[src/rtl/bus_arbiter_pkg.sv]
// Shared types and select encoding for the operand-bus arbiter.
// Holds the FSM state enum and the index-to-select-code helper.
package bus_arb_pkg;

    typedef enum logic [1:0] {
        IDLE    = 2'd0,
        GRANT   = 2'd1,
        RELEASE = 2'd2
    } arb_state_t;

    localparam int SEL_W = 4;
    localparam logic [SEL_W-1:0] SEL_IDLE = 4'd0;

    function automatic logic [SEL_W-1:0] sel_code(
        input logic [SEL_W-1:0] idx
    );
        return idx + 4'd1;
    endfunction

endpackage

[src/rtl/bus_arbiter_if.sv]
// Request/grant bundle between the cores and the operand-bus arbiter.
// timeout_err exists only when ARB_TIMEOUT_EN is defined.
interface bus_arbiter_if #(
    parameter int NUM_REQ = 2
);
    import bus_arb_pkg::*;

    logic [NUM_REQ-1:0] req;
    logic [NUM_REQ-1:0] done;
    logic [NUM_REQ-1:0] grant;
    logic [SEL_W-1:0]   select;
    logic               busy;

`ifdef ARB_TIMEOUT_EN
    logic timeout_err;

    modport master (
        output req, done,
        input  grant, select, busy, timeout_err
    );
    modport slave (
        input  req, done,
        output grant, select, busy, timeout_err
    );
`else
    modport master (
        output req, done,
        input  grant, select, busy
    );
    modport slave (
        input  req, done,
        output grant, select, busy
    );
`endif

endinterface

[src/rtl/bus_arbiter_rr_pick.sv]
// Rotating-priority encoder: first requester found at or after ptr wins.
// Purely combinational; ptr must be below NUM_REQ.
module rr_pick #(
    parameter int NUM_REQ = 2
) (
    input  logic [NUM_REQ-1:0] req,
    input  logic [3:0]         ptr,
    output logic [3:0]         winner,
    output logic               valid
);

    logic [4:0]         idx;
    logic [NUM_REQ-1:0] shr;

    always_comb begin
        valid  = 1'b0;
        winner = 4'd0;
        idx    = 5'd0;
        shr    = '0;
        for (int i = 0; i < NUM_REQ; i++) begin
            idx = {1'b0, ptr} + 5'(i);
            // wrap past the last requester back to index 0
            if (idx >= 5'(NUM_REQ)) begin
                idx = idx - 5'(NUM_REQ);
            end
            shr = req >> idx;
            if (!valid && shr[0]) begin
                valid  = 1'b1;
                winner = idx[3:0];
            end
        end
    end

endmodule

[src/rtl/bus_arbiter.sv]
// Round-robin arbiter for the shared 16-bit operand bus (IDLE/GRANT/RELEASE).
// Define ARB_TIMEOUT_EN to add the MAX_HOLD forced release and timeout_err.
module bus_arbiter
    import bus_arb_pkg::*;
#(
    parameter int NUM_REQ  = 2,
    parameter int MAX_HOLD = 16
) (
    input logic         clk,
    input logic         rst_n,
    bus_arbiter_if.slave bus
);

    arb_state_t state, state_nx;
    logic [3:0] ptr, ptr_nx;
    logic [3:0] owner, owner_nx;
    logic [3:0] winner;
    logic       win_valid;
    logic       release_req;
    logic       timeout_hit;
    logic [NUM_REQ-1:0] own_mask;

    rr_pick #(
        .NUM_REQ(NUM_REQ)
    ) u_pick (
        .req   (bus.req),
        .ptr   (ptr),
        .winner(winner),
        .valid (win_valid)
    );

    assign own_mask    = {{(NUM_REQ-1){1'b0}}, 1'b1} << owner;
    assign release_req = (|(bus.done & own_mask)) | ~(|(bus.req & own_mask));

`ifdef ARB_TIMEOUT_EN
    localparam int CW = $clog2(MAX_HOLD + 1);

    logic [CW-1:0] hold;
    logic          tmo;

    assign timeout_hit = (hold == CW'(MAX_HOLD - 1));

    // hold counts completed GRANT cycles; cleared whenever not granting
    always_ff @(posedge clk or negedge rst_n) begin
        if (!rst_n) begin
            hold <= '0;
            tmo  <= 1'b0;
        end else begin
            hold <= (state == GRANT) ? hold + 1'b1 : '0;
            tmo  <= (state == GRANT) && !release_req && timeout_hit;
        end
    end

    assign bus.timeout_err = tmo;
`else
    assign timeout_hit = 1'b0;
`endif

    always_ff @(posedge clk or negedge rst_n) begin
        if (!rst_n) begin
            state <= IDLE;
            ptr   <= 4'd0;
            owner <= 4'd0;
        end else begin
            state <= state_nx;
            ptr   <= ptr_nx;
            owner <= owner_nx;
        end
    end

    always_comb begin
        state_nx = state;
        ptr_nx   = ptr;
        owner_nx = owner;
        unique case (state)
            IDLE: begin
                if (win_valid) begin
                    state_nx = GRANT;
                    owner_nx = winner;
                end
            end
            GRANT: begin
                if (release_req || timeout_hit) begin
                    state_nx = RELEASE;
                end
            end
            RELEASE: begin
                state_nx = IDLE;
                ptr_nx   = (owner == 4'(NUM_REQ - 1)) ? 4'd0 : owner + 4'd1;
            end
            default: state_nx = IDLE;
        endcase
    end

    assign bus.grant  = (state == GRANT) ? own_mask : '0;
    assign bus.select = (state == GRANT) ? sel_code(owner) : SEL_IDLE;
    assign bus.busy   = |bus.grant;

endmodule

[src/flat_wrapper.sv]
// flat-port wrapper written by rule: the top's interface ports become plain ports
module bus_arbiter_flat import bus_arb_pkg::*;
#(
    parameter int NUM_REQ  = 2,
    parameter int MAX_HOLD = 16
)
  (clk, rst_n, bus_req, bus_done, bus_grant, bus_select, bus_busy);
  bus_arbiter_if #(.NUM_REQ(NUM_REQ)) bus_i ();
  input logic clk;
  input logic rst_n;
  input wire logic [$bits(bus_i.req)-1:0] bus_req;
  input wire logic [$bits(bus_i.done)-1:0] bus_done;
  output wire logic [$bits(bus_i.grant)-1:0] bus_grant;
  output wire logic [$bits(bus_i.select)-1:0] bus_select;
  output wire logic [$bits(bus_i.busy)-1:0] bus_busy;
  assign bus_i.req = bus_req;
  assign bus_i.done = bus_done;
  assign bus_grant = bus_i.grant;
  assign bus_select = bus_i.select;
  assign bus_busy = bus_i.busy;
  bus_arbiter #(.NUM_REQ(NUM_REQ), .MAX_HOLD(MAX_HOLD)) u_core (.clk(clk), .rst_n(rst_n), .bus(bus_i));
endmodule
[config.mk]
export PLATFORM = asap7
export DESIGN_NAME = bus_arbiter_flat
export DESIGN_NICKNAME = d
export VERILOG_FILES = /design/src/rtl/bus_arbiter_pkg.sv /design/src/rtl/bus_arbiter_if.sv /design/src/rtl/bus_arbiter_rr_pick.sv /design/src/rtl/bus_arbiter.sv /design/src/flat_wrapper.sv
export SDC_FILE = /design/constraint.sdc
export NUM_CORES = 1
export LEC_CHECK = 0
export ABC_AREA = 1
export BUFFER_PORTS_ARGS = -buffer_cell BUFx2_ASAP7_75t_R
export CORE_MARGIN = 0.75
export CORE_UTILIZATION = 30
export CORNER = TC
export CTS_CLUSTER_SIZE = 25
export DETAILED_ROUTE_END_ITERATION = 8
export PLACE_DENSITY_LB_ADDON = 0.3
export SLEW_MARGIN = 25
export SYNTH_ARGS = -nofsm -noshare
export SYNTH_HDL_FRONTEND = slang
export SYNTH_SLANG_ARGS = --single-unit
[constraint.sdc]
# times in ps, capacitances in fF
create_clock -name clk -period 380 [get_ports clk]
set_clock_uncertainty 15 [all_clocks]
set_input_delay 38 -clock clk [delete_from_list [all_inputs] [get_ports clk]]
set_output_delay 38 -clock clk [all_outputs]
set_load 0.5 [all_outputs]
[asap7_excerpts/config.mk]
# Excerpt of asap7/config.mk
# The design's config.mk overrides what is set with ?=.
export DONT_USE_CELLS          = *x1p*_ASAP7* *xp*_ASAP7*
export DONT_USE_CELLS          += SDF* ICG*
export IO_PLACER_H             ?= M4
export IO_PLACER_V             ?= M5
export PLACE_DENSITY ?= 0.60
export MIN_ROUTING_LAYER       ?= M2
export MIN_CLK_ROUTING_LAYER   ?= M4
export MAX_ROUTING_LAYER       ?= M7
[asap7_excerpts/tech.lef]
# Excerpt of asap7/lef/asap7_tech_1x_201209.lef
LAYER M2
  TYPE ROUTING ;
  DIRECTION HORIZONTAL ;
  WIDTH 0.018 ;
  PITCH 0.045 0.036 ;
END M2
LAYER M3
  TYPE ROUTING ;
  DIRECTION VERTICAL ;
  PITCH 0.036 ;
  WIDTH 0.018 ;
END M3
LAYER M4
  TYPE ROUTING ;
  DIRECTION HORIZONTAL ;
  PITCH 0.048 ;
  WIDTH 0.024 ;
END M4
LAYER M5
  TYPE ROUTING ;
  DIRECTION VERTICAL ;
  PITCH 0.048 ;
  WIDTH 0.024 ;
END M5
LAYER M6
  TYPE ROUTING ;
  DIRECTION HORIZONTAL ;
  PITCH 0.064 ;
  WIDTH 0.032 ;
END M6
LAYER M7
  TYPE ROUTING ;
  DIRECTION VERTICAL ;
  PITCH 0.064 ;
  WIDTH 0.032 ;
  TYPE ROUTING ;
  DIRECTION VERTICAL ;
END M7
# Excerpt of asap7/lef/asap7sc7p5t_28_R_1x_220121a.lef
SITE asap7sc7p5t
  CLASS CORE ;
  SIZE 0.054 BY 0.270 ;
END asap7sc7p5t
[asap7_excerpts/setRC.tcl]
# Excerpt of asap7/setRC.tcl
# Resistance in kohm and capacitance in fF, per um of wire. Final timing uses extracted values instead.
set_layer_rc -layer M2 -resistance 4.62311E-02 -capacitance 1.84542E-01
set_layer_rc -layer M3 -resistance 3.63251E-02 -capacitance 1.53955E-01
set_layer_rc -layer M4 -resistance 2.03083E-02 -capacitance 1.89434E-01
set_layer_rc -layer M5 -resistance 1.93005E-02 -capacitance 1.71593E-01
set_layer_rc -layer M6 -resistance 1.18619E-02 -capacitance 1.76146E-01
set_layer_rc -layer M7 -resistance 1.25311E-02 -capacitance 1.47030E-01
set_wire_rc -signal -resistance 3.23151E-02 -capacitance 1.73323E-01
set_wire_rc -clock -resistance 5.13971E-02 -capacitance 1.44549E-01
[asap7_excerpts/cells.lib]
/* An excerpt, not the whole library; the values are those that the flow read. It holds, for a
   selection of cell families, the type with the most total area after synthesis of run 1. It also
   covers part of the worst setup path after synthesis of run 1. Some of that path's arcs have their
   delay table, in full. Where several tables fit an arc's edges, the slowest sets its delay; tables
   that set no delay on this path are left out. Units and nominal conditions, the same in each file,
   are given once. Everything else is left out. */
/* asap7/lib/NLDM/asap7sc7p5t_AO_RVT_TT_nldm_211120.lib.gz */
library (asap7sc7p5t_AO_RVT_TT_nldm_211120) {
  delay_model : table_lookup;
  capacitive_load_unit (1,ff);
  leakage_power_unit : "1pW";
  time_unit : "1ps";
  voltage_unit : "1V";
  nom_temperature : 25;
  nom_voltage : 0.7;
  operating_conditions (PVT_0P7V_25C) {
    process : 1;
    temperature : 25;
    voltage : 0.7;
  }
  lu_table_template (delay_template_7x7_x1) {
    variable_1 : input_net_transition;
    variable_2 : total_output_net_capacitance;
  }
  cell (AOI21x1_ASAP7_75t_R) {
    area : 0.11664;
    leakage_power () {
      value : 126.959;
    }
    pin (Y) {
      direction : output;
      function : "(!A1 * !B) + (!A2 * !B)";
      max_capacitance : 23.04;
      timing () {
        related_pin : "B";
        timing_sense : negative_unate;
        timing_type : combinational;
        when : "(A1 * !A2)";
        cell_rise (delay_template_7x7_x1) {
          index_1 ("5, 10, 20, 40, 80, 160, 320");
          index_2 ("0.36, 0.72, 1.44, 2.88, 5.76, 11.52, 23.04");
          values ( \
            "8.80199, 10.2761, 13.1697, 18.8431, 30.0584, 52.3643, 96.8933", \
            "10.3047, 11.7541, 14.7002, 20.4118, 31.6265, 53.9589, 98.4339", \
            "13.0771, 14.8806, 17.9231, 23.5692, 34.8207, 57.2122, 101.641", \
            "16.8376, 19.17, 23.2923, 30.0869, 41.5055, 63.7484, 108.211", \
            "21.7051, 24.8988, 30.3837, 39.5375, 54.1464, 77.5279, 121.396", \
            "28.1571, 32.4026, 39.7459, 52.1511, 71.3536, 102.296, 149.052", \
            "36.7224, 42.3474, 52.0501, 68.4358, 94.4841, 135.466, 197.9" \
          );
        }
      }
    }
    pin (A1) {
      direction : input;
      capacitance : 1.11252;
    }
    pin (A2) {
      direction : input;
      capacitance : 0.963289;
    }
    pin (B) {
      direction : input;
      capacitance : 1.13437;
    }
  }
}
/* asap7/lib/NLDM/asap7sc7p5t_OA_RVT_TT_nldm_211120.lib.gz */
library (asap7sc7p5t_OA_RVT_TT_nldm_211120) {
  cell (OAI21x1_ASAP7_75t_R) {
    area : 0.11664;
    leakage_power () {
      value : 140.085;
    }
    pin (Y) {
      direction : output;
      function : "(!A1 * !A2) + (!B)";
      max_capacitance : 46.08;
    }
    pin (A1) {
      direction : input;
      capacitance : 1.1124;
    }
    pin (A2) {
      direction : input;
      capacitance : 0.952497;
    }
    pin (B) {
      direction : input;
      capacitance : 1.25069;
    }
  }
}
/* asap7/lib/NLDM/asap7sc7p5t_SEQ_RVT_TT_nldm_220123.lib */
library (asap7sc7p5t_SEQ_RVT_TT_nldm_220123) {
  lu_table_template (delay_template_7x7) {
    variable_1 : input_net_transition;
    variable_2 : total_output_net_capacitance;
  }
  cell (DFFASRHQNx1_ASAP7_75t_R) {
    area : 0.37908;
    leakage_power () {
      value : 288.555;
    }
    pin (QN) {
      direction : output;
      function : "IQN";
      max_capacitance : 46.08;
      timing () {
        related_pin : "CLK";
        timing_sense : non_unate;
        timing_type : rising_edge;
        cell_fall (delay_template_7x7) {
          index_1 ("5, 10, 20, 40, 80, 160, 320");
          index_2 ("0.72, 1.44, 2.88, 5.76, 11.52, 23.04, 46.08");
          values ( \
            "52.3163, 58.133, 67.2161, 80.6453, 102.26, 141.037, 216.121", \
            "54.0278, 59.8579, 68.9454, 82.3745, 103.994, 142.767, 217.848", \
            "57.3852, 63.2169, 72.3062, 85.7377, 107.359, 146.133, 221.215", \
            "63.0432, 68.8819, 77.9739, 91.4094, 113.046, 151.79, 226.828", \
            "71.2421, 77.1001, 86.1947, 99.6339, 121.274, 160.028, 235.072", \
            "82.509, 88.3227, 97.4044, 110.844, 132.466, 171.227, 246.26", \
            "97.6352, 103.419, 112.47, 125.896, 147.549, 186.348, 261.403" \
          );
        }
      }
    }
    pin (CLK) {
      direction : input;
      capacitance : 0.462899;
    }
    pin (D) {
      direction : input;
      capacitance : 0.561679;
    }
    pin (RESETN) {
      direction : input;
      capacitance : 0.73979;
    }
    pin (SETN) {
      direction : input;
      capacitance : 1.07945;
    }
    ff (IQN,IQNN) {
      clear : "!SETN";
      clocked_on : "CLK";
      next_state : "!D";
      preset : "!RESETN";
    }
  }
}
/* asap7/lib/NLDM/asap7sc7p5t_SIMPLE_RVT_TT_nldm_211120.lib.gz */
library (asap7sc7p5t_SIMPLE_RVT_TT_nldm_211120) {
  lu_table_template (delay_template_7x7_x1) {
    variable_1 : input_net_transition;
    variable_2 : total_output_net_capacitance;
  }
  cell (NOR2x1_ASAP7_75t_R) {
    area : 0.08748;
    leakage_power () {
      value : 82.0628;
    }
    pin (Y) {
      direction : output;
      function : "(!A * !B)";
      max_capacitance : 46.08;
      timing () {
        related_pin : "B";
        timing_sense : negative_unate;
        timing_type : combinational;
        cell_fall (delay_template_7x7_x1) {
          index_1 ("5, 10, 20, 40, 80, 160, 320");
          index_2 ("0.72, 1.44, 2.88, 5.76, 11.52, 23.04, 46.08");
          values ( \
            "7.43746, 9.9339, 14.7059, 24.0768, 42.7838, 80.1094, 154.764", \
            "9.06089, 11.5417, 16.4448, 25.7787, 44.5342, 81.8424, 156.466", \
            "11.6821, 14.8341, 19.867, 29.299, 48.0189, 85.2409, 159.968", \
            "15.2783, 19.5744, 26.2043, 36.3938, 55.0684, 92.5107, 166.811", \
            "20.1884, 25.9605, 35.1044, 48.7026, 69.7167, 107.044, 181.205", \
            "26.9752, 34.8514, 47.2917, 66.0905, 94.0984, 135.964, 210.14", \
            "36.3657, 47.0843, 63.6853, 89.4632, 127.108, 184.665, 268.804" \
          );
        }
      }
    }
    pin (A) {
      direction : input;
      capacitance : 1.00136;
    }
    pin (B) {
      direction : input;
      capacitance : 1.01718;
    }
  }
}
# ---- After elaboration in Yosys (flattened, before gate mapping)
# Index checks and enable logic that the tools add are counted.
dict set report totals {
  out_inout_bits 7
  ff_bits 10
  input_bits 6
  wordCells 41
}
dict set report op_classes {
  shifts 3
  reduce_logical 8
  add_sub_neg 4
  order_cmp 2
  n_eq_ne 5
  n_bitwise 4
  n_mux 12
}
# operator count
set ops {}
lappend ops {{4-bit 2-to-1 mux} 4}
lappend ops {{5-bit 2-to-1 mux} 2}
lappend ops {{2-bit by 5-bit >> shifter with 1-bit output} 2}
lappend ops {{2-bit 2-to-1 mux} 3}
lappend ops {{2-bit OR reduction} 3}
lappend ops {{4-bit by 1-bit adder with 5-bit output (second input constant)} 1}
lappend ops {{5-bit by 2-bit greater-or-equal comparator with 1-bit output (second input constant)} 1}
lappend ops {{4-bit by 2-bit subtractor with 5-bit output (second input constant)} 1}
lappend ops {{5-bit by 2-bit subtractor with 5-bit output (second input constant)} 1}
lappend ops {{4-bit by 1-bit adder with 4-bit output (second input constant)} 1}
lappend ops {{2-bit AND} 2}
lappend ops {{4-bit by 1-bit == test with 1-bit output (second input constant)} 1}
lappend ops {{4-bit by 2-bit greater-or-equal comparator with 1-bit output (second input constant)} 1}
lappend ops {{2-bit one-hot mux with 2 select lines} 1}
lappend ops {{2-bit AND reduction} 2}
lappend ops {{1-bit by 4-bit left shift with 2-bit output (first input constant)} 1}
lappend ops {{2-bit by 1-bit == test with 1-bit output (second input constant)} 1}
lappend ops {{2-bit == test (second input constant)} 1}
lappend ops {{2-bit zero test} 1}
lappend ops {{1-bit 2-to-1 mux} 2}
lappend ops {{2-bit by 1-bit inequality test with 1-bit output (second input constant)} 1}
lappend ops {{2-bit inequality test (second input constant)} 1}
lappend ops {{1-bit logical AND} 1}
lappend ops {{1-bit zero test} 1}
lappend ops {{2 further kinds} 2}

# ---- Logic depth before layout (Yosys ltp)
# Gate-level depths: netlist of run 1.
dict set report logic_depth {
  ltp_word 9
  ltp_mapped 6
  ltp_nobuf 6
}

# ---- Hierarchy
# From an unflattened synthesis of run 1, not the netlist that was laid out.
dict set report hier_totals {
  cells_unflattened 88
  hier_area_um2 11.008
}
# module instances cells_per_inst seq_area_each_um2 area_per_inst_um2
set modules_own_cells {}
lappend modules_own_cells {bus_arbiter 1 74 3.791 9.739}
lappend modules_own_cells {rr_pick 1 14 0.000 1.268}

# ---- Worst setup path after synthesis of run 1
# OpenSTA, ideal clock, no wires.
dict set report synth_path {
  kind {register to register}
  from {reg u_core.ptr[0]}
  to {reg u_core.owner[0]}
  arrival_time_ps 169.9
  t_required_ps 344.3
  period_less_slack_ps 205.5
  setup_ps 20.7
  stages_incl_launch_ff 6
  path_slack_ps 174.5
  path_buffers 0
  path_cell_list {DFFASRHQNx1 -> AOI21x1 -> NOR2x1 -> OAI21x1 -> NOR2x1 -> NOR2x2}
}
dict set report synth_via {
  elab_chain_len 8
  elab_cells_between_ends 16
  classes_between {add/sub (3); order compare (2); shift (2); mux (6); reduce/logical (3)}
}
# item line_no
set synth_lines {}
lappend synth_lines {{from (decl)} bus_arbiter.sv:15} ;# logic [3:0] ptr, ptr_nx;
lappend synth_lines {{from (signal assigned)} bus_arbiter.sv:66} ;# ptr <= ptr_nx;
lappend synth_lines {{branches (longest 8 deep; another with 4-bit by 1-bit adder with 5-bit output)} n/a}
lappend synth_lines {{to (signal assigned)} bus_arbiter.sv:67} ;# owner <= owner_nx;
lappend synth_lines {{to (decl)} bus_arbiter.sv:16} ;# logic [3:0] owner, owner_nx;
# Parallel ways; which one is timed is not known.
# A chain may end at the register's enable or synchronous reset.

# ---- Worst setup path after layout of run 1
dict set report layout_path {
  from {reg u_core.state[0]}
  to {out bus_select[0]}
}
dict set report layout_via {
  elab_chain_len 2
}
# item line_no
set layout_lines {}
lappend layout_lines {{from (decl)} bus_arbiter.sv:14} ;# arb_state_t state, state_nx;
lappend layout_lines {{from (signal assigned)} bus_arbiter.sv:65} ;# state <= state_nx;
lappend layout_lines {{2-bit by 1-bit == test with 1-bit output} bus_arbiter.sv:96} ;# assign bus.select = (state == GRANT) ? sel_code(owner) : SEL_IDLE;
lappend layout_lines {{4-bit 2-to-1 mux} bus_arbiter.sv:96}
lappend layout_lines {{to (decl)} flat_wrapper.sv:14} ;# output wire logic [$bits(bus_i.select)-1:0] bus_select;
# Every way passes these cells.

# ---- Use of the excerpt's cells after synthesis of run 1
# cell count area_um2
set synth_cells_by_type {}
lappend synth_cells_by_type {DFFASRHQNx1 6 2.274}
lappend synth_cells_by_type {NOR2x1 6 0.525}
lappend synth_cells_by_type {AOI21x1 4 0.467}
lappend synth_cells_by_type {OAI21x1 4 0.467}
lappend synth_cells_by_type {{types not in the excerpt (14)} 26 2.041}
lappend synth_cells_by_type {total 46 5.774}

# ---- Cell delays on the worst setup path before layout of run 1
# OpenSTA, ideal clock, no wires.
dict set report synth_path_start {
  kind {register to register}
  launch_clk_at_ps 0.0
}
# cell arc edge_in_out input_transition_ps output_load_fF arc_delay_ps
set synth_arcs {}
lappend synth_arcs {DFFASRHQNx1 {CLK to QN} {rise to fall} 0.0 4.57 73.3}
lappend synth_arcs {AOI21x1 {B to Y} {fall to rise} 48.9 2.17 28.6}
lappend synth_arcs {NOR2x1 {A to Y} {rise to fall} 34.4 0.95 18.0}
lappend synth_arcs {OAI21x1 {A2 to Y} {fall to rise} 17.9 2.27 19.9}
lappend synth_arcs {NOR2x1 {B to Y} {rise to fall} 28.1 1.93 18.7}
lappend synth_arcs {NOR2x2 {A to Y} {fall to rise} 20.1 0.56 11.3}
dict set report synth_path_end {
  arrival_time_ps 169.9
  t_required_ps 344.3
  path_slack_ps 174.5
}

==> results of run 1 <==
cell type report:
| cell class | instances | area (µm²) | share of cell area |
|---|---|---|---|
| multi-input combinational | 28 | 2.83 | 0.361 |
| clock buffer | 3 | 0.219 | 0.0279 |
| tie | 8 | 0.350 | 0.0447 |
| tap | 32 | 0.933 | 0.119 |
| inverter | 7 | 0.350 | 0.0447 |
| timing repair buffer | 12 | 0.875 | 0.112 |
| sequential | 6 | 2.27 | 0.291 |
worst max-delay path by stage:
stage                      endpoint  slack (ps)  depth (start not counted)
floorplan           u_core.owner[0]         174                          5
global placement    u_core.owner[0]         166                          6
detailed placement  u_core.owner[0]         166                          5
CTS                   bus_select[0]         128                          3
global route           bus_grant[0]         120                          3
finish                bus_select[0]         129                          3
metal layers:
layer	track usage	vias to the layer above	wire, µm	share of wire
M1	-	174	-	-
M2	0.0795	213	34	0.38
M6	0	0	0	0
M3	0.0648	27	39	0.43
M5	0.0295	0	7	0.078
M7	0	-	0	0
M4	0.0160	13	9	0.10
cells in the mapped netlist (2+ instances only):
cell	number
AND2x2	2
AND3x1	5
AOI21x1	4
BUFx2	2
DFFASRHQNx1	6
INVx1	6
NOR2x1	6
OAI21x1	4
OR3x1	2
worst register-to-register path, stage by stage, from the launching register on:
cell         delay (ps)
DFFASRHQNx1          77
INVx4                16
OAI21x1              20
NOR2x1               15
OAI21x1              21
NOR2x1               20
NOR2x2               12
power by group through the flow:
stage | logic, mW | registers (mW) | clock network (mW)
detailed placement | 0.0560 | 0.0347 | 0
CTS | 0.0566 | 0.0344 | 0.0145
floorplan | 0.0495 | 0.0306 | 0
global placement | 0.0561 | 0.0346 | 0
finish | 0.0562 | 0.0342 | 0.0142
global route | 0.0592 | 0.0350 | 0.0157
cells by family after synthesis:
logic type / share of synthesized area
AND/OR/NAND/NOR: 0.268
AO/OA/AOI/OAI: 0.222
buffers and inverters: 0.101
flip-flops: 0.394
other: 0.0152
registers in the layout, summed over array words and instances, names as in the netlist:
| register | flops |
|---|---|
| u_core.ptr | 3 |
| u_core.state | 2 |
| u_core.owner | 1 |
cells in the final DEF, fill, tap and decap left out, drive strengths merged:
cell type  instances
AO21               1
AOI21              4
INV                7
OAI21              4
NAND2              1
OR3                2
DFFASRHQN          6
AND3               5
TIEHI              6
OA211              1
OAI22              1
BUF               15
TIELO              2
AND2               2
NOR2               7
through the flow:
step / cell area [µm²] / instances / hold WS, ps / total power [mW] / worst slack [ps]
2_1_floorplan: 6.04 / 52 / 1.84 / 0.0801 / 174
3_3_place_gp: 7.46 / 91 / 20.8 / 0.0907 / 166
3_5_place_dp: 7.46 / 91 / 21.2 / 0.0908 / 166
4_1_cts: 7.83 / 96 / 13.0 / 0.105 / 128
5_1_grt: 7.83 / 96 / 12.5 / 0.110 / 120
6_report: 7.83 / 96 / 12.6 / 0.105 / 129
==> impl_results.md, run 1 <==
* Status: completed
* Total Routed Length at 90 µm
* Clock group share of total power at 0.135
* Synth unique cells at 18
* DR iter-0 viols at 0
* Power Density at 13400 nW/µm²
* Drc violations at 0
* Root Driver: BUFx2
* Unrepaired setup endpoints after global routing: false
* Total track usage at 0.0378
* Top area cells in the synthesized netlist: DFFASRHQNx1 (39%), NOR2x1 (9.1%), AOI21x1 (8.1%), OAI21x1 (8.1%), AND3x1 (7.6%)
* CTS tree: done
* # IOs at 13
* First-pass GRT wire length at 163 µm
* Crit-path max cell delay at 83 ps
* Vias in the first global route at 435
* Ys flop type: DFFASRHQNx1
* Final TNS setup at 0 ps
* RD Place Congestion at 0.532
* Sw Pwr at 0.0467 mW
* Fin. Hold Viols at 0
* Worst r2r src: u_core.ptr[0]
* CP max FO at 6
* Final period util at 0.660
* Flop pwr share at 0.327
* Slowest-stage cell, CP: DFFASRHQNx1
* Syn avg cell area at 0.126 µm²
* Peak VDD IR at 2.26 mV
* #FFs+latches synth at 6
* Vias per cell at 4.45
* Via count at 427
* Final core utilization at 0.414
* Worst Path Required at 327 ps
* # resized after CTS at 0
* Diode count at 0
* Register-to-Register Path Depth at 6
* CTS H-Tree Depth at 1
* Nets at 72
* Hold Path Class: in2async
* Share of layout cells above drive strength 1 at 0.313
* Final ANT Viol Nets at 0
* Die X at 5.89 µm
* Cell Rows at 16
* Sw frac at 0.446
* Port bufs at 10
* Starting Density at 0.306
* Worst path bufs/invs at 2
* Comb power frac at 0.537
* Clock buffer depth at 2
* Hold buffers post-CTS at 2
* Final HPWL DP at 79.7 µm
* Postcts setup bufs at 0
* Least-Margin Pin Slew at 66.0 ps
* LEAKAGE at 4.53 nW
* Largest net degree at the start of global routing at 7
* Synth Instances at 46
* Headroom to the max-slew limit at 0.794
* Wire length per cell at 0.938 µm
* Die H at 5.89 µm
* Top-area cell type share of the netlist area at 0.394
* Crit-path cells: INVx1 -> AND3x1 -> BUFx2
* FF-to-FF End: u_core.owner[0]
* Flop-to-flop setup slack at 165 ps
* Arrival @ worst endpoint at 198 ps
* Maximum capacitance violations at 0
* Area of the mapped netlist at 5.77 µm²
* Setup crit start kind: flop
* Synth warnings at 1
* Filler Cells Inserted at 99
* Delay-heaviest family, CP: flip-flops
* Core area at 18.9 µm²
* Final-report max-slew violation count at 0
* CTS Buf Count at 3
* DR pass1 iterations at 1
* Crit. End Element: primary output
* Total global routing overflow at 0
* Area of the die at 34.6 µm²
* Register area share after synthesis at 0.394
* Crit path kind: reg2out
* Worst-Skew Late Latency at 35 ps
* Critical Path Start: u_core.state[0]
* Tmin final at 251 ps
* Final Setup Violations at 0
* Worst-path clk slew at 12 ps
* Sink Count at 6
* Yosys top cell by area: DFFASRHQNx1
* F_max at 3.99 GHz
* Int Pwr at 0.0579 mW
* Asr flop ratio synth at 1.00
* Layout area overhead at 35.6%
No activity file was read; power rests on OpenSTA's default activity.
==> run 2, diff against run 1 <==
--- a/config.mk
+++ b/config.mk
@@ -5,7 +5,7 @@
 export SDC_FILE = /design/constraint.sdc
 export NUM_CORES = 1
 export LEC_CHECK = 0
-export ABC_AREA = 1
+export ABC_AREA = 0
 export BUFFER_PORTS_ARGS = -buffer_cell BUFx2_ASAP7_75t_R
 export CORE_MARGIN = 0.75
 export CORE_UTILIZATION = 30
==> constraint.sdc (replaced) <==
# times in ps, capacitances in fF
create_clock -name clk -period 225 [get_ports clk]
set_clock_uncertainty 15 [all_clocks]
set_input_delay 22.5 -clock clk [delete_from_list [all_inputs] [get_ports clk]]
set_output_delay 22.5 -clock clk [all_outputs]
set_load 0.5 [all_outputs]
==> run 2 against run 1 <==
Combinational power grew 65%; non-clock buffer count grew 6; via count fell by 6.8%; register-to-register slack worse by 140 ps.
==> impl_results.md, run 2 <==
* Headroom to the max-slew limit at 0.854 (was 0.794)
* Status: completed (unchanged)
* Top Registers: u_core.ptr x3, u_core.state x2, u_core.owner x1 (unchanged)
* Hold Path Class: in2reg (was in2async)
* Tmin final at 218 ps
* Slowest-stage cell, CP: DFFASRHQNx1 (unchanged)
* Syn avg cell area at 0.132 µm² (was 0.126 µm²)
* Top area cells in the synthesized netlist: DFFASRHQNx1 (47%), AND3x1 (7.2%), NOR2x1 (7.2%), AND4x1 (4.2%), AND2x2 (3.6%) (was DFFASRHQNx1 (39%), NOR2x1 (9.1%), AOI21x1 (8.1%), OAI21x1 (8.1%), AND3x1 (7.6%))
* Core area at 15.1 µm² (was 18.9 µm²)
* Fin. Hold Viols at 0 (unchanged)
* Top-area cell type share of the netlist area at 0.466 (was 0.394)
* Total track usage at 0.0412 (was 0.0378)
* Die X at 5.53 µm (was 5.89 µm)
* CTS H-Tree Depth at 1 (unchanged)
* Via count at 398 (was 427)
* Uppermost layer routed: M5 (unchanged)
* Port bufs at 10 (unchanged)
* DR pass1 iterations at 1 (unchanged)
* Worst-path clk slew at 13 ps (was 12 ps)
* Most frequent cells in the layout: BUFx2 (17), DFFASRHQNx1 (6), TIEHIx1 (6) (was BUFx2 (15), INVx1 (6), NOR2x1 (6), DFFASRHQNx1 (6), TIEHIx1 (6))
* Final TNS setup at 0 ps (unchanged)
* Largest net degree at the start of global routing at 10 (was 7)
* # IOs at 13 (unchanged)
* Cell Rows at 14 (was 16)
* Crit path kind: reg2out (unchanged)
* Unrepaired setup endpoints after global routing: false (unchanged)
* Worst Path Required at 188 ps (was 327 ps)
* Share of layout cells above drive strength 1 at 0.443 (was 0.313)
* Crit-path max cell delay at 71 ps (was 83 ps)
* Peak VDD IR at 3.82 mV (was 2.26 mV)
* Diode count at 0 (unchanged)
* Final Setup Violations at 0 (unchanged)
* Total global routing overflow at 0 (unchanged)
* Worst path bufs/invs at 3 (was 2)
* Power Total at 0.171 mW (was 0.105 mW)
* Ys flop type: DFFASRHQNx1 (unchanged)
* Area of the mapped netlist at 4.88 µm² (was 5.77 µm²)
* Wire length per cell at 0.966 µm (was 0.938 µm)
* Final period util at 0.968
* Synth unique cells at 19 (was 18)
* Crit. End Element: primary output (unchanged)
* RD Place Congestion at 0.473 (was 0.532)
* Layout area overhead at 48.7% (was 35.6%)
* Synth Instances at 37 (was 46)
* Post-synth top cells: DFFASRHQNx1 (6), AND3x1 (4), INVx1 (4), NOR2x1 (4) (was DFFASRHQNx1 (6), INVx1 (6), NOR2x1 (6), AND3x1 (5))
* DR iter-0 viols at 0 (unchanged)
* Drc violations at 0 (unchanged)
* Root Driver: BUFx2 (unchanged)
* First-pass GRT wire length at 139 µm (was 163 µm)
* CP max FO at 7 (was 6)
* Vias in the first global route at 372 (was 435)
* M3 WL at 35 µm (was 39 µm)
* Arrival @ worst endpoint at 180 ps (was 198 ps)
* F_max at 4.59 GHz
* Synth warnings at 1 (unchanged)
* Sink Count at 6 (unchanged)
* Filler Cells Inserted at 92 (was 99)
* LEAKAGE at 4.55 nW (was 4.53 nW)
* Final HPWL DP at 64.9 µm (was 79.7 µm)
* M4 routed WL at 10 µm (was 9 µm)
* Top-count cell post-synth: DFFASRHQNx1
* Vias per cell at 4.47 (was 4.45)
* Crit-path cells: INVx3 -> NAND2x1 -> INVx2 -> BUFx2 (was INVx1 -> AND3x1 -> BUFx2)
* Clock buffer depth at 2 (unchanged)
* Yosys top cell by area: DFFASRHQNx1 (unchanged)
* Starting Density at 0.323 (was 0.306)
* Final-report max-slew violation count at 0 (unchanged)
* Setup crit start kind: flop (unchanged)
* Flop-to-flop setup slack at 29 ps (was 165 ps)
* CTS Buf Count at 3 (unchanged)
* Final ANT Viol Nets at 0 (unchanged)
* Wl on M2 at 30 µm (was 34 µm)
* Commonest non-fill, non-tap cell in the layout: BUFx2 (unchanged)
* #FFs+latches synth at 6 (unchanged)
* Total Routed Length at 86 µm (was 90 µm)
* Max reg flops at 3 (unchanged)
* Delay-heaviest family, CP: flip-flops (unchanged)
* Top reg by flops: u_core.ptr (unchanged)
* CTS tree: done (unchanged)
* Worst-Skew Late Latency at 36 ps (was 35 ps)
* Register area share after synthesis at 0.466 (was 0.394)
* Die H at 5.53 µm (was 5.89 µm)
* Maximum capacitance violations at 0 (unchanged)
* Asr flop ratio synth at 1.00 (unchanged)
* Nets at 69 (was 72)
* Least-Margin Pin Slew at 46.6 ps (was 66.0 ps)
* Power Density at 23500 nW/µm² (was 13400 nW/µm²)
* Area of the die at 30.6 µm² (was 34.6 µm²)
## run 2: cell count changes after synthesis, moves of 2 or more
cell / change
AOI21x1: -4
INVx1: -2
AND4x1: +2
NOR2x1: -2
OAI21x1: -3
## run 2: metal layers
metal / vias to the layer above / GRT usage
M1: 158 / -
M2: 202 / 0.0765
M3: 26 / 0.0626
M4: 12 / 0.0208
M5: 0 / 0.0495
M6: 0 / 0
M7: - / 0
## run 2: worst min-delay path, cell delays in order
cell and delay (ps):
BUFx2 18, AND4x1 18, INVx1 8, OAI22x1 8
## run 2: worst paths after layout
path,cells past startpoint,to,startpoint
setup / recovery,4,bus_busy,u_core.state[0]
hold / removal,4,u_core.owner[0],bus_req[1]
setup reg to reg,4,u_core.state[0],u_core.owner[0]
hold reg to reg,1,u_core.ptr[0],u_core.ptr[0]
max in group asynchronous,4,u_core.owner[0],rst_n
min in group asynchronous,4,u_core.state[1],rst_n
## run 2: area by class of cell
| type | count | area, µm² | area share |
|---|---|---|---|
| clock buffer | 3 | 0.219 | 0.0301 |
| inverter | 6 | 0.306 | 0.0422 |
| multi-input combinational | 20 | 1.92 | 0.265 |
| sequential | 6 | 2.27 | 0.313 |
| tap | 28 | 0.816 | 0.112 |
| tie | 8 | 0.350 | 0.0482 |
| timing repair buffer | 18 | 1.37 | 0.189 |
## run 2: power breakdown
group          switching [mW]  internal (mW)
logic                  0.0429         0.0499
clock network          0.0113         0.0135
registers              0.0111         0.0421
total                  0.0652          0.106
## run 2: logic make-up after synthesis
logic type	count (synthesis)	share of synthesized area
AOI/OAI and AO/OA	5	0.119
buffers and inverters	9	0.122
DFF	6	0.466
other	2	0.0179
and+or+nand+nor	15	0.275
## run 2: repair_timing
| item | CTS | global route |
|---|---|---|
| hold buffers | 3 | 1 |
| setup buffers | 0 | 4 |
| endpoints found under the setup margin | 0 | 3 |
| endpoints found under the hold margin | 6 | 1 |
| resized for setup | 0 | 0 |
## run 2: metrics by stage
step / hold WS, ps / utilization / setup WS [ps] / area (µm²) / cells
global route: 10.7 / 0.481 / 0.999 / 7.26 / 89
detailed placement: 5.36 / 0.424 / 35.2 / 6.40 / 78
CTS: 0.416 / 0.453 / 1.73 / 6.84 / 84
global placement: 5.65 / 0.424 / 35.7 / 6.40 / 78
floorplan: -13.7 / - / 43.1 / 5.15 / 43
finish: 10.5 / 0.481 / 7.14 / 7.26 / 89
==> run 3, diff against run 2 <==
==> constraint.sdc (replaced) <==
# times in ps, capacitances in fF
create_clock -name clk -period 225 [get_ports clk]
set_clock_uncertainty 15 [all_clocks]
set_input_delay 22.5 -clock clk [delete_from_list [all_inputs] [get_ports clk]]
set_output_delay 22.5 -clock clk [all_outputs]
set_load 2 [all_outputs]
==> run 3 against run 2 <==
Sequential share of layout area decreased by 0.063 points; routed wire length did not move; die area unchanged; core utilization grew 0.096 points; total power up 4.8%; final cell count is the same; register-to-register slack lost 5 ps; via count fell by 2.0%; first-iteration DRC count up 4; combinational power is 6.1% higher; critical endpoint unchanged; largest cell class unchanged; largest power group unchanged.
==> impl_results.md, run 3 (synthesis results as in run 2) <==
* Slowest-stage cell, CP: DFFASRHQNx1 (unchanged)
* Core area at 15.1 µm² (unchanged)
* DR pass1 iterations at 2 (was 1)
* Sink Count at 6 (unchanged)
* RD Place Congestion at 0.473 (unchanged)
* Cell Rows at 14 (unchanged)
* Top Registers: u_core.ptr x3, u_core.state x2, u_core.owner x1 (unchanged)
* Worst r2r src: u_core.owner[0] (unchanged)
* Final HPWL DP at 64.9 µm (unchanged)
* CP max FO at 7 (unchanged)
* Diode count at 0 (unchanged)
* Tmin final at 216 ps (was 218 ps)
* Via count at 390 (was 398)
* Uppermost layer routed: M5 (unchanged)
* Hold Path Class: in2reg (unchanged)
* Hold depth at 4 (unchanged)
* Register-to-Register Path Depth at 4 (unchanged)
* M3 WL at 35 µm (unchanged)
* Hold path endpoint: u_core.owner[0] (unchanged)
* Starting Density at 0.323 (unchanged)
* Wire length per cell at 0.966 µm (unchanged)
* Status: completed (unchanged)
* DR iter-0 viols at 4 (was 0)
* Total global routing overflow at 0 (unchanged)
* Drc violations at 0 (unchanged)
* Area of the die at 30.6 µm² (unchanged)
* Unrepaired setup endpoints after global routing: false (unchanged)
* Port bufs at 10 (unchanged)
* Total Routed Length at 86 µm (unchanged)
* Nets at 69 (unchanged)
* # IOs at 13 (unchanged)
* Clock buffer depth at 2 (unchanged)
* Critical Path Start: u_core.state[0] (unchanged)
* Worst hold slack at 10.5 ps (about the same)
* Final period util at 0.960 (was 0.968)
* Crit. End Element: primary output (unchanged)
* Fin. Hold Viols at 0 (unchanged)
* FF-to-FF End: u_core.state[0] (unchanged)
* Final ANT Viol Nets at 0 (unchanged)
* Total track usage at 0.0412 (unchanged)
* Final TNS setup at 0 ps (unchanged)
* Maximum capacitance violations at 0 (unchanged)
* M4 routed WL at 10 µm (unchanged)
* Worst Path Required at 188 ps (about the same)
* Crit-path max cell delay at 67 ps (was 71 ps)
* CTS H-Tree Depth at 1 (unchanged)
* First-pass GRT wire length at 139 µm (unchanged)
* Final-report max-slew violation count at 0 (unchanged)
* Peak VDD IR at 4.78 mV (was 3.82 mV)
* Least-Margin Pin Slew at 53.3 ps (was 46.6 ps)
* Die H at 5.53 µm (unchanged)
* Worst-path clk slew at 13 ps (about the same)
* CTS tree: done (unchanged)
* Layout area overhead at 49.0% (was 48.7%)
* Setup crit start kind: flop (unchanged)
* Vias per cell at 4.38 (was 4.47)
* Crit path kind: reg2out (unchanged)
* Headroom to the max-slew limit at 0.834 (was 0.854)
* Largest net degree at the start of global routing at 8 (was 10)
* Die X at 5.53 µm (unchanged)
* Vias in the first global route at 372 (unchanged)
* Root Driver: BUFx2 (unchanged)
* Top reg by flops: u_core.ptr (unchanged)
* Arrival @ worst endpoint at 178 ps (was 180 ps)
* CTS Buf Count at 3 (unchanged)
* Commonest non-fill, non-tap cell in the layout: BUFx2 (unchanged)
* F_max at 4.63 GHz (was 4.59 GHz)
* Worst-Skew Late Latency at 36 ps (about the same)
* Max reg flops at 3 (unchanged)
* Flop-to-flop setup slack at 24 ps (was 29 ps)
* Final Setup Violations at 0 (unchanged)
* Most frequent cells in the layout: BUFx2 (17), DFFASRHQNx1 (6), TIEHIx1 (6) (unchanged)
* Crit-path cells: INVx3 -> NAND2x1 -> INVx2 -> BUFx2 (unchanged)
* Wl on M2 at 31 µm (was 30 µm)
* Share of layout cells above drive strength 1 at 0.459 (was 0.443)
* Hold Crit Start: bus_req[1] (unchanged)
* Power Density at 24600 nW/µm² (was 23500 nW/µm²)
* Final core utilization at 0.482 (was 0.481)
* LEAKAGE at 4.55 nW (about the same)
run 3: changes by cell type in the layout (fill, tap and decap cells not counted):
cell and delta:
INVx1 -1, INVx2 +1
run 3: per-stage QoR:
stage	power, mW	setup WS (ps)	area [µm²]	cells
2_1_floorplan	0.125	43.1	5.15	43
3_3_place_gp	0.138	35.7	6.40	78
3_5_place_dp	0.138	35.2	6.40	78
4_1_cts	0.168	0.707	6.93	85
5_1_grt	0.187	2.70	7.28	89
6_report	0.179	9.11	7.28	89
run 3: where the power goes:
| part | switching (mW) | internal (mW) | total (mW) |
|---|---|---|---|
| clock network | 0.0113 | 0.0135 | 0.0248 |
| registers | 0.0135 | 0.0421 | 0.0556 |
| logic | 0.0483 | 0.0501 | 0.0985 |
run 3: area by class of cell:
type | count | area (µm²)
Clock buffer | 3 | 0.219
Fill cell | 93 | 7.83
Inverter | 6 | 0.321
Multi-Input combinational cell | 20 | 1.92
Sequential cell | 6 | 2.27
Tap cell | 28 | 0.816
Tie cell | 8 | 0.350
Timing Repair Buffer | 18 | 1.37
run 3: routing by layer:
metal / vias up / global-route usage
M3: 25 / 0.0626
M2: 196 / 0.0765
M4: 11 / 0.0208
M6: 0 / 0
M7: - / 0
M1: 158 / -
M5: 0 / 0.0495
run 3: what timing repair did:
item                                    4_1_cts  5_1_grt
endpoints found under the hold margin         6        1
setup buffers                                 1        3
endpoints found under the setup margin        1        4
resized for setup                             0        1
hold buffers                                  3        1
run 3: critical path, delay by kind of cell (launching register included):
family	cells	cell delay, ps
DFF	1	67
and+or+nand+nor	1	23
buffers and inverters	3	52
run 3: worst max path at each step:
stage          cells after the start  slack (ps)         endpoint
3_5_place_dp                       3          35  u_core.state[0]
3_3_place_gp                       3          36  u_core.state[0]
6_report                           4           9         bus_busy
5_1_grt                            4           3         bus_busy
2_1_floorplan                      3          43  u_core.state[0]
4_1_cts                            3         0.7     bus_grant[1]
